File: config.mk
export PLATFORM = ihp-sg13g2
export DESIGN_NAME = mem_port_arbiter
export DESIGN_NICKNAME = d
export VERILOG_FILES = /design/src/rtl/mem_port_arbiter.sv
export SDC_FILE = /design/constraint.sdc
export NUM_CORES = 1
export LEC_CHECK = 0
export ABC_AREA = 0
export BUFFER_PORTS_ARGS = -buffer_cell sg13g2_buf_2
export CELL_PAD_IN_SITES_DETAIL_PLACEMENT = 0
export CELL_PAD_IN_SITES_GLOBAL_PLACEMENT = 2
export CORE_AREA = 20 20 218 123
export DETAILED_ROUTE_END_ITERATION = 12
export DIE_AREA = 0 0 238 143
export PLACE_DENSITY_LB_ADDON = 0.1
export SLEW_MARGIN = 20
export SYNTH_ARGS = -nofsm -noshare
export SYNTH_HDL_FRONTEND = slang
export SYNTH_SLANG_ARGS = --single-unit
export TNS_END_PERCENT = 100
File: constraint.sdc
create_clock -name clk -period 1.2 [get_ports clk]
set_input_delay 0.18 -clock clk [delete_from_list [all_inputs] [get_ports clk]]
set_output_delay 0.18 -clock clk [all_outputs]
set_load 0.03 [all_outputs]
File: src/rtl/mem_port_arbiter.sv
// Two-requester arbiter for the shared word-addressed memory port.
// Combinational grant in the request cycle; fixed-latency read data routed back by an owner tag pipe.
module mem_port_arbiter #(
    parameter int unsigned RD_LAT       = 1,
    parameter int unsigned M0_PRIORITY  = 1,
    parameter int unsigned STARVE_LIMIT = 8
) (
    input  logic        clk,
    input  logic        rst_n,

    input  logic        m0_req,
    input  logic        m0_we,
    input  logic [31:0] m0_addr,
    input  logic [1:0]  m0_size,
    input  logic [31:0] m0_wdata,
    output logic        m0_gnt,
    output logic        m0_rvalid,

    input  logic        m1_req,
    input  logic        m1_we,
    input  logic [31:0] m1_addr,
    input  logic [1:0]  m1_size,
    input  logic [31:0] m1_wdata,
    output logic        m1_gnt,
    output logic        m1_rvalid,

    output logic        mem_req,
    output logic        mem_we,
    output logic [31:0] mem_addr,
    output logic [1:0]  mem_size,
    output logic [31:0] mem_wdata,
    input  logic        mem_ready,
    input  logic [31:0] mem_rdata,

    output logic [31:0] rdata
);

    localparam int unsigned CNT_W = (STARVE_LIMIT == 0) ? 1 : $clog2(STARVE_LIMIT + 1);

    typedef enum logic {
        OWN_M0 = 1'b0,
        OWN_M1 = 1'b1
    } owner_e;

    logic             sel_m1;
    logic             accept;
    logic             rd_accept;
    owner_e           last_gnt;
    logic [CNT_W-1:0] starve_cnt;
    logic [CNT_W-1:0] starve_cnt_nxt;
    logic [RD_LAT-1:0] tag_valid;
    logic [RD_LAT-1:0] tag_owner;

    // Requester selection; M0 is the default when nobody asks
    always_comb begin
        sel_m1 = 1'b0;
        if (M0_PRIORITY != 0) begin
            if (STARVE_LIMIT != 0) begin
                sel_m1 = m1_req & (~m0_req | (starve_cnt == CNT_W'(STARVE_LIMIT)));
            end else begin
                sel_m1 = m1_req & ~m0_req;
            end
        end else begin
            sel_m1 = m1_req & (~m0_req | (last_gnt == OWN_M0));
        end
    end

    // Command forwarding and grants, all forced quiet while reset is held
    always_comb begin
        mem_req   = rst_n & (m0_req | m1_req);
        mem_we    = sel_m1 ? m1_we    : m0_we;
        mem_addr  = sel_m1 ? m1_addr  : m0_addr;
        mem_size  = sel_m1 ? m1_size  : m0_size;
        mem_wdata = sel_m1 ? m1_wdata : m0_wdata;
        m0_gnt    = rst_n & ~sel_m1 & m0_req & mem_ready;
        m1_gnt    = rst_n &  sel_m1 & m1_req & mem_ready;
        accept    = mem_req & mem_ready;
        rd_accept = accept & ~mem_we;
    end

    // Starvation counter only advances on cycles where memory could have taken M1
    always_comb begin
        starve_cnt_nxt = starve_cnt;
        if (m1_gnt) begin
            starve_cnt_nxt = '0;
        end else if (m1_req & m0_req & mem_ready & (starve_cnt < CNT_W'(STARVE_LIMIT))) begin
            starve_cnt_nxt = starve_cnt + CNT_W'(1);
        end
    end

    always_ff @(posedge clk or negedge rst_n) begin
        if (!rst_n) begin
            starve_cnt <= '0;
            last_gnt   <= OWN_M1;
        end else begin
            starve_cnt <= starve_cnt_nxt;
            if (m0_gnt) begin
                last_gnt <= OWN_M0;
            end else if (m1_gnt) begin
                last_gnt <= OWN_M1;
            end
        end
    end

    // Read-return tag pipe: shifts every cycle, stage 0 captures the accepted read
    always_ff @(posedge clk or negedge rst_n) begin
        if (!rst_n) begin
            tag_valid <= '0;
            tag_owner <= '0;
        end else begin
            for (int unsigned i = 1; i < RD_LAT; i++) begin
                tag_valid[i] <= tag_valid[i-1];
                tag_owner[i] <= tag_owner[i-1];
            end
            tag_valid[0] <= rd_accept;
            tag_owner[0] <= sel_m1;
        end
    end

    always_comb begin
        m0_rvalid = rst_n & tag_valid[RD_LAT-1] & ~tag_owner[RD_LAT-1];
        m1_rvalid = rst_n & tag_valid[RD_LAT-1] &  tag_owner[RD_LAT-1];
        rdata     = mem_rdata;
    end

endmodule

==> run metrics, run 1 <==
Core Region 19440 um^2; vias in the first global route 1793; commonest cells after routing, fill and taps aside 162 x buf_2, 50 x mux2_2, 35 x buf_8; Crit Path Category reg -> out; worst slew pin tran 0.1618 ns; endpoint class of the critical path output pin; port buffer count 210; most common cell after layout, fill and taps aside buf_2; CP arrival 1.18 ns; final worst slack -0.1625 ns; tap cells 0; H-tree levels 1; RSZ-0062 raised after global routing true; Final GP Congestion 0.5863; CTS tree done; gr busiest metal Metal2; Setup TNS -8.824 ns; Metal3 Use GR 4.606%; die footprint 34030 um^2; IO Pins 275; Die Wd 238 um; final wirelength 12530 um; clock sinks 6; final setup vio count 68; synthesized cell area 2324 um^2; post-synth top area cell mux2_2; total number of vias 1649; P&R area growth vs syn 114.7%; Final Instance Area 4990 um^2; Req. time, crit path 1.02 ns; Metal4 Use GR 0.06711%; violated checks negative setup slack; fin. max-slew vios 0; Fmax 734.0 MHz; worst setup skew after layout 0.0002126 ns; power consumption 1.689 mW; Syn Nets 318; Tmin final 1.362 ns; first-pass GRT wire length 16450 um; hold_ws 0.2369 ns; Syn. warnings 1; max_cap viols 0; initial antenna violation count 0; synth unique cells 19; Layout Cells excl Fill 352; DP Cell Count 342; Critical Path Source Type flip-flop; max-fanout violation count 0; relative slew slack 93.55%; post-synthesis sequential area ratio 12.65%; DP Wirelength 11500 um; first-pass iteration count of the detailed router 4; worst skew pair latency 0.12 ns; share of layout cells above drive strength 1 78.98%; top cell type's share of synthesized area 42.94%; crit path launch starve_cnt[2]; Post-Route Utilization 25.67%; number of synthesized register bits 6; leakage 952.3 nW; 1st-iter DRT viols 64; Hold/Removal Path Class in -> reg; status finished, violations left; pre-CTS setup slack -0.1261 ns; crit-path max FO 8; Final ANT Viol Nets 0; Starting Density 11.96%; die height 143 um; Final #Nets 525; hold buffers post-CTS 0; Root Driver buf_8; CTS Buffer Depth 2; largest net degree at the start of global routing 9; Rows 26; PwrDens 338.6 nW/um^2; Hold Crit Start m0_we; Hold Fails Final Rpt 0; FF-to-FF Start starve_cnt[2]; Mapped Cells 147; highest ir drop seen on vdd 4214 uV; Cell Area, Placed 4191 um^2; Metal2 Track Usage GR 14.83%; CTS buffer count 3; GRT Util Overall 4.502%; Final period util 113.5%; n_diodes 0; vias per inst 4.685; Synth area leaders mux2_2 43%, mux2_1 13%, dfrbpq_1 13%; Clock transition at path regs 0.02 ns; Avg Inst Size Synth 15.81 um^2; DRC 0; grt ovf 0; drt wl/cell 35.60 um
[cell families (layout without fill, tap and decap cells)]
| kind of cell | after synthesis | count (layout) | synth area share (%) |
|---|---|---|---|
| AOI/OAI and AO/OA | 11 | 11 | 4.528 |
| xor gates and xnor gates | 1 | 1 | 0.6245 |
| buffers and inverters | 42 | 247 | 18.35 |
| DFF | 6 | 6 | 12.65 |
| muxes | 67 | 67 | 56.21 |
| and+or+nand+nor | 20 | 20 | 7.650 |
[synth_stat cells (all sizes together)]
| library cell | instances |
|---|---|
| a21oi | 4 |
| a221oi | 1 |
| and2 | 4 |
| and3 | 2 |
| buf | 39 |
| dfrbpq | 6 |
| inv | 3 |
| mux2 | 67 |
| nand2 | 6 |
| nand2b | 2 |
| nor2 | 2 |
| nor3 | 3 |
| o21ai | 6 |
| or2 | 1 |
| xnor2 | 1 |
[state kept, by name, summed over array words and instances (netlist names)]
name,cells
starve_cnt,4
tag_valid,1
tag_owner,1
[worst paths after layout]
kind / end / slack [ns] / depth (start not counted)
setup / recovery: mem_wdata[10] / -0.16 / 8
setup reg to reg: starve_cnt[3] / 0.17 / 7
hold reg to reg: starve_cnt[3] / 0.39 / 3
max in group asynchronous: starve_cnt[0] / 0.74 / 2
hold / removal: tag_valid / 0.24 / 2
min in group asynchronous: starve_cnt[2] / 0.30 / 1
[layer usage]
layer	wire [um]	share of wire, %
Metal2	9253	74
Metal5	0	0
Metal3	3240	26
Metal4	36	0.29
[critical path, stage by stage (launching register included)]
cell and delay (ns):
dfrbpq_1 0.17, nand2b_1 0.09, o21ai_1 0.15, nand2_2 0.13
inv_8 0.07, buf_16 0.09, buf_1 0.08, mux2_2 0.19
buf_8 0.09
[what timing repair did]
| item | CTS | global route |
|---|---|---|
| endpoints found under the setup margin | 68 | 69 |
| pin swaps | 2 | 2 |
| resized for setup | 78 | 12 |
| endpoints found under the hold margin | 0 | 0 |
| setup buffers | 1 | 7 |
[final cells by class]
type                            instances  area, um^2
Fill cell                            1375       14450
Inverter                                3       29.03
Clock buffer                            3       70.76
Timing Repair Buffer                  241        2992
Sequential cell                         6       293.9
Multi-Input combinational cell         99        1604
[power breakdown]
| group | internal (mW) | total, mW | switching [mW] |
|---|---|---|---|
| Combinational | 0.635 | 1.10 | 0.463 |
| Clock | 0.183 | 0.240 | 0.0558 |
| Sequential | 0.340 | 0.352 | 0.0121 |
| Total | 1.16 | 1.69 | 0.531 |
No activity file was read; power rests on OpenSTA's default activity.
==> run 2, diff against run 1 <==
--- a/config.mk
+++ b/config.mk
@@ -9,10 +9,11 @@
 export BUFFER_PORTS_ARGS = -buffer_cell sg13g2_buf_2
 export CELL_PAD_IN_SITES_DETAIL_PLACEMENT = 0
 export CELL_PAD_IN_SITES_GLOBAL_PLACEMENT = 2
-export CORE_AREA = 20 20 218 123
+export CORE_AREA = 20 20 135 195
 export DETAILED_ROUTE_END_ITERATION = 12
-export DIE_AREA = 0 0 238 143
+export DIE_AREA = 0 0 155 215
 export PLACE_DENSITY_LB_ADDON = 0.1
+export RECOVER_POWER = 50
 export SLEW_MARGIN = 20
 export SYNTH_ARGS = -nofsm -noshare
 export SYNTH_HDL_FRONTEND = slang
==> run metrics, run 2 (synthesis gave the netlist of run 1 again) <==
first-pass GRT wire length 18170 um; Layout fillers 1372; DP Wirelength 12610 um; 1st-iter DRT viols 39; Fmax 723.7 MHz; max_cap viols 0; Core Region 19510 um^2; worst slew pin tran 0.2275 ns; CTS buffer count 3; IO Pins 275; Critical path destination mem_addr[17]; Worst R2R Setup Slack 0.22 ns; Metal2 Track Usage GR 15.38%; initial antenna violation count 0; endpoint class of the critical path output pin; total number of vias 1730; Crit path top cell by count buf_16; Top delay family on crit path buffers and inverters; Final Instance Area 5244 um^2; share of layout cells above drive strength 1 80.63%; CTS Buffer Depth 2; first-pass iteration count of the detailed router 4; DP Cell Count 341; Crit Path Category reg -> out; Most flops, register starve_cnt; crit-path max FO 8; gr busiest metal Metal2; FF-to-FF Start starve_cnt[1]; PwrDens 337.5 nW/um^2; Layout Cells excl Fill 351; Largest register FFs 4; worst skew pair latency 0.12 ns; Clock transition at path regs 0.02 ns; most common cell after layout, fill and taps aside buf_2; Critical path buffers and inverters 5; Final #Nets 524; die height 215 um; Final GP Congestion 0.6168; pre-CTS setup slack -0.2800 ns; r2r endpoint tag_valid; GRT Util Overall 5.284%; Stages on worst setup path 9; Critical Path Source Type flip-flop; tap cells 0; RSZ-0062 raised after global routing true; highest ir drop seen on vdd 2096 uV; Cell Area, Placed 4307 um^2; R2R cell count 5; largest net degree at the start of global routing 9; Hold Fails Final Rpt 0; leakage 950.2 nW; CP Cell Sequence or2_1 -> o21ai_1 -> nand2_2 -> inv_8 -> buf_16 -> buf_16 -> buf_16 -> mux2_2 -> buf_8; largest registers starve_cnt x4, tag_owner x1, tag_valid x1; H-tree levels 1; grt ovf 0; final worst slack -0.1817 ns; critical path's slowest cell dfrbpq_2; Die Wd 155 um; commonest cells after routing, fill and taps aside 142 x buf_2, 50 x mux2_2, 45 x buf_8; CP arrival 1.20 ns; CTS tree done; relative slew slack 90.93%; die footprint 33330 um^2; Starting Density 11.91%; clock sinks 6; Req. time, crit path 1.02 ns; hold buffers post-CTS 0; port buffer count 210; final setup vio count 67; vias in the first global route 1933; final wirelength 13590 um; DRC 0; P&R area growth vs syn 125.6%; Tmin final 1.382 ns; Final ANT Viol Nets 0; max-fanout violation count 0; Rows 45; vias per inst 4.929; drt wl/cell 38.71 um; Final period util 115.1%; crit path launch starve_cnt[1]; n_diodes 0; hold_ws 0.2376 ns; violated checks negative setup slack; fin. max-slew vios 0; Hold/Removal Path Class in -> reg; worst setup skew after layout 0.0005818 ns; Metal4 Use GR 0.1397%; CP peak stage delay 0.18 ns; Root Driver buf_8; Metal3 Use GR 6.752%; status finished, violations left
run 2: cell count changes in the layout (fill, tap and decap cells not counted):
cell	before	now
buf_1	18	13
buf_16	7	8
buf_2	162	142
buf_4	22	35
buf_8	35	45
dfrbpq_1	6	5
dfrbpq_2	0	1
run 2: final cells by class:
cell class / count / area (um^2) / share of cell area (%)
Multi-Input combinational cell: 99 / 1604 / 30.59
Timing Repair Buffer: 240 / 3244 / 61.87
Sequential cell: 6 / 295.7 / 5.640
Clock buffer: 3 / 70.76 / 1.349
Inverter: 3 / 29.03 / 0.5536
run 2: metal layers:
metal / up-vias / wire, um
Metal2: 809 / 8606
Metal3: 22 / 4910
Metal5: - / 0
Metal4: 0 / 68
Metal1: 899 / -
run 2: worst register-to-register path: cells and delay by family, from the launching register on:
family | cells | stage delay, ns
buffers and inverters | 1 | 0.11
AO/OA/AOI/OAI | 2 | 0.31
AND/OR/NAND/NOR | 2 | 0.23
flip-flops | 1 | 0.18
run 2: how the worst min path moves through the flow:
stage,startpoint,to,cells after the start
detailed placement,mem_rdata[10],rdata[10],0
global placement,mem_rdata[10],rdata[10],0
global route,m0_we,tag_valid,2
floorplan,m0_we,tag_valid,1
CTS,m0_we,tag_valid,2
finish,m0_we,tag_valid,2
run 2: stage by stage:
step	setup TNS (ns)	utilization [%]	total power, mW
after floorplan	0	-	0.9374
after global placement	-1.158	22.04	1.308
after detailed placement	-3.235	22.07	1.302
after CTS	-8.880	26.21	1.744
after global routing	-13.53	26.87	1.843
final	-8.593	26.87	1.770
run 2: what timing repair did:
item	4_1_cts	5_1_grt
endpoints found under the setup margin	68	69
pin swaps	3	3
resized for setup	102	9
setup buffers	5	4
run 2: report_power, final:
group / total [mW] / switching [mW] / internal [mW]
Clock: 0.244 / 0.0598 / 0.183
Sequential: 0.356 / 0.0136 / 0.343
Combinational: 1.17 / 0.479 / 0.691
Total: 1.77 / 0.552 / 1.22
==> run 3, diff against run 2 <==
--- a/config.mk
+++ b/config.mk
@@ -12,7 +12,7 @@
 export CORE_AREA = 20 20 135 195
 export DETAILED_ROUTE_END_ITERATION = 12
 export DIE_AREA = 0 0 155 215
-export PLACE_DENSITY_LB_ADDON = 0.1
+export PLACE_DENSITY_LB_ADDON = 0.12
 export RECOVER_POWER = 50
 export SLEW_MARGIN = 20
 export SYNTH_ARGS = -nofsm -noshare
==> run metrics, run 3 (synthesis gave the netlist of run 1 again) <==
status finished, violations left; violated checks negative setup slack; power consumption 1.760 mW; Die Wd 155 um; Reg power frac 20.1%; share of layout cells above drive strength 1 79.27%; DRC 0; fin. max-slew vios 0; 1st-iter DRT viols 65; logic gate share of total power 66.0%; Final #Nets 530; DP Wirelength 12040 um; relative slew slack 93.56%; leakage 948.7 nW; PwrDens 336.3 nW/um^2; Hold/Removal Path Class in -> reg; die footprint 33330 um^2; CTS buffer count 3; hold buffers post-CTS 0; clock network fraction of total power 13.9%; total number of vias 1753; Hold Fails Final Rpt 0; Crit Path Category reg -> out; first-pass GRT wire length 17430 um; critical path's slowest cell dfrbpq_1; worst setup skew after layout 0.0007567 ns; highest ir drop seen on vdd 2657 uV; port buffer count 210; Clock transition at path regs 0.02 ns; FF-to-FF Start starve_cnt[0]; max_cap viols 0; Rows 45; sequential cell area 293.9 um^2; final wirelength 13120 um; H-tree levels 1; worst slew pin tran 0.1615 ns; largest net degree at the start of global routing 9; tap cells 0; die height 215 um; CP peak stage delay 0.17 ns; CTS Buffer Depth 2; Final Instance Area 5233 um^2; Req. time, crit path 1.02 ns; Setup TNS -10.60 ns; WHS Path Cells 2; grt ovf 0; largest registers starve_cnt x4, tag_owner x1, tag_valid x1; endpoint class of the critical path output pin; CTS tree done; commonest cells after routing, fill and taps aside 142 x buf_2, 52 x buf_8, 50 x mux2_2; Tmin final 1.383 ns; max-fanout violation count 0; Critical Path Source Type flip-flop; final setup vio count 69; vias per inst 4.910; hold_ws 0.2164 ns; Hold Crit Start m0_we; Most flops, register starve_cnt; n_diodes 0; Internal Dissipation 1.210 mW; Switch Pwr 0.5488 mW; most common cell after layout, fill and taps aside buf_2; CP arrival 1.20 ns; drt wl/cell 36.74 um; CP Cell Sequence or2_1 -> o21ai_1 -> buf_1 -> nand2_2 -> inv_8 -> buf_8 -> buf_8 -> mux2_2 -> buf_4; Final period util 115.2%; Final ANT Viol Nets 0; P&R area growth vs syn 125.1%; Largest register FFs 4; area occupied by multi-input gates 1604 um^2; crit-path max FO 6; clock sinks 6; Crit path top cell by count buf_8; Root Driver buf_8; final worst slack -0.1826 ns; Fmax 723.3 MHz; vias in the first global route 1899; Net Sw Frac 31.19%; RSZ-0062 raised after global routing true; Cell Area, Placed 4311 um^2; crit path launch starve_cnt[0]; Final GP Congestion 0.6108; GRT Util Overall 5.016%; Core Region 19510 um^2; worst skew pair latency 0.12 ns; R2R cell count 13; first-pass iteration count of the detailed router 4; Starting Density 11.91%; Layout fillers 1372; IO Pins 275; initial antenna violation count 0
## run 3: path summary, 6_finish.rpt
check	to	slack [ns]
worst max-delay path	mem_addr[6]	-0.18
worst min-delay path	tag_valid	0.22
worst max register to register	tag_valid	-0.06
worst min register to register	starve_cnt[3]	0.38
max in group asynchronous	starve_cnt[2]	0.66
min in group asynchronous	tag_valid	0.34
## run 3: timing repair
action / in CTS / in global routing
resized for setup: 102 / 10
pin swaps: 3 / 1
setup buffers: 11 / 7
setup endpoints to repair: 67 / 70
## run 3: cell type report
class | count | area share [%]
inverters | 3 | 0.5548
flip-flops and latches | 6 | 5.617
repair buffers | 246 | 61.82
multi-input cells | 99 | 30.65
clock buffers | 3 | 1.352
## run 3: critical path, delay by kind of cell (launching register included)
kind / cells / cell delay, ns
AOI/OAI and AO/OA: 1 / 0.11
DFF: 1 / 0.17
muxes: 1 / 0.17
buffers and inverters: 5 / 0.43
and+or+nand+nor: 2 / 0.20
## run 3: per-layer routing
metal | up-vias | GRT usage (%) | wire [um]
Metal1 | 917 | - | -
Metal2 | 807 | 14.14 | 7880
Metal3 | 29 | 6.784 | 5089
Metal4 | 0 | 0.09779 | 145
Metal5 | - | 0 | 0
## run 3: stage by stage
stage	utilization, %	cells	setup slack [ns]
finish	26.82	357	-0.1826
CTS	26.32	357	-0.1372
global placement	22.09	343	-0.01813
global route	26.82	357	-0.2649
detailed placement	22.09	343	-0.02445
floorplan	-	147	0.09388
## run 3: power groups by stage
stage                     clock network, mW  registers [mW]  logic (mW)
final                                 0.245           0.353        1.16
after global routing                  0.256           0.356        1.23
after CTS                             0.248           0.353        1.15
after detailed placement                  0           0.354       0.943
after global placement                    0           0.352       0.955
after floorplan                           0           0.365       0.572
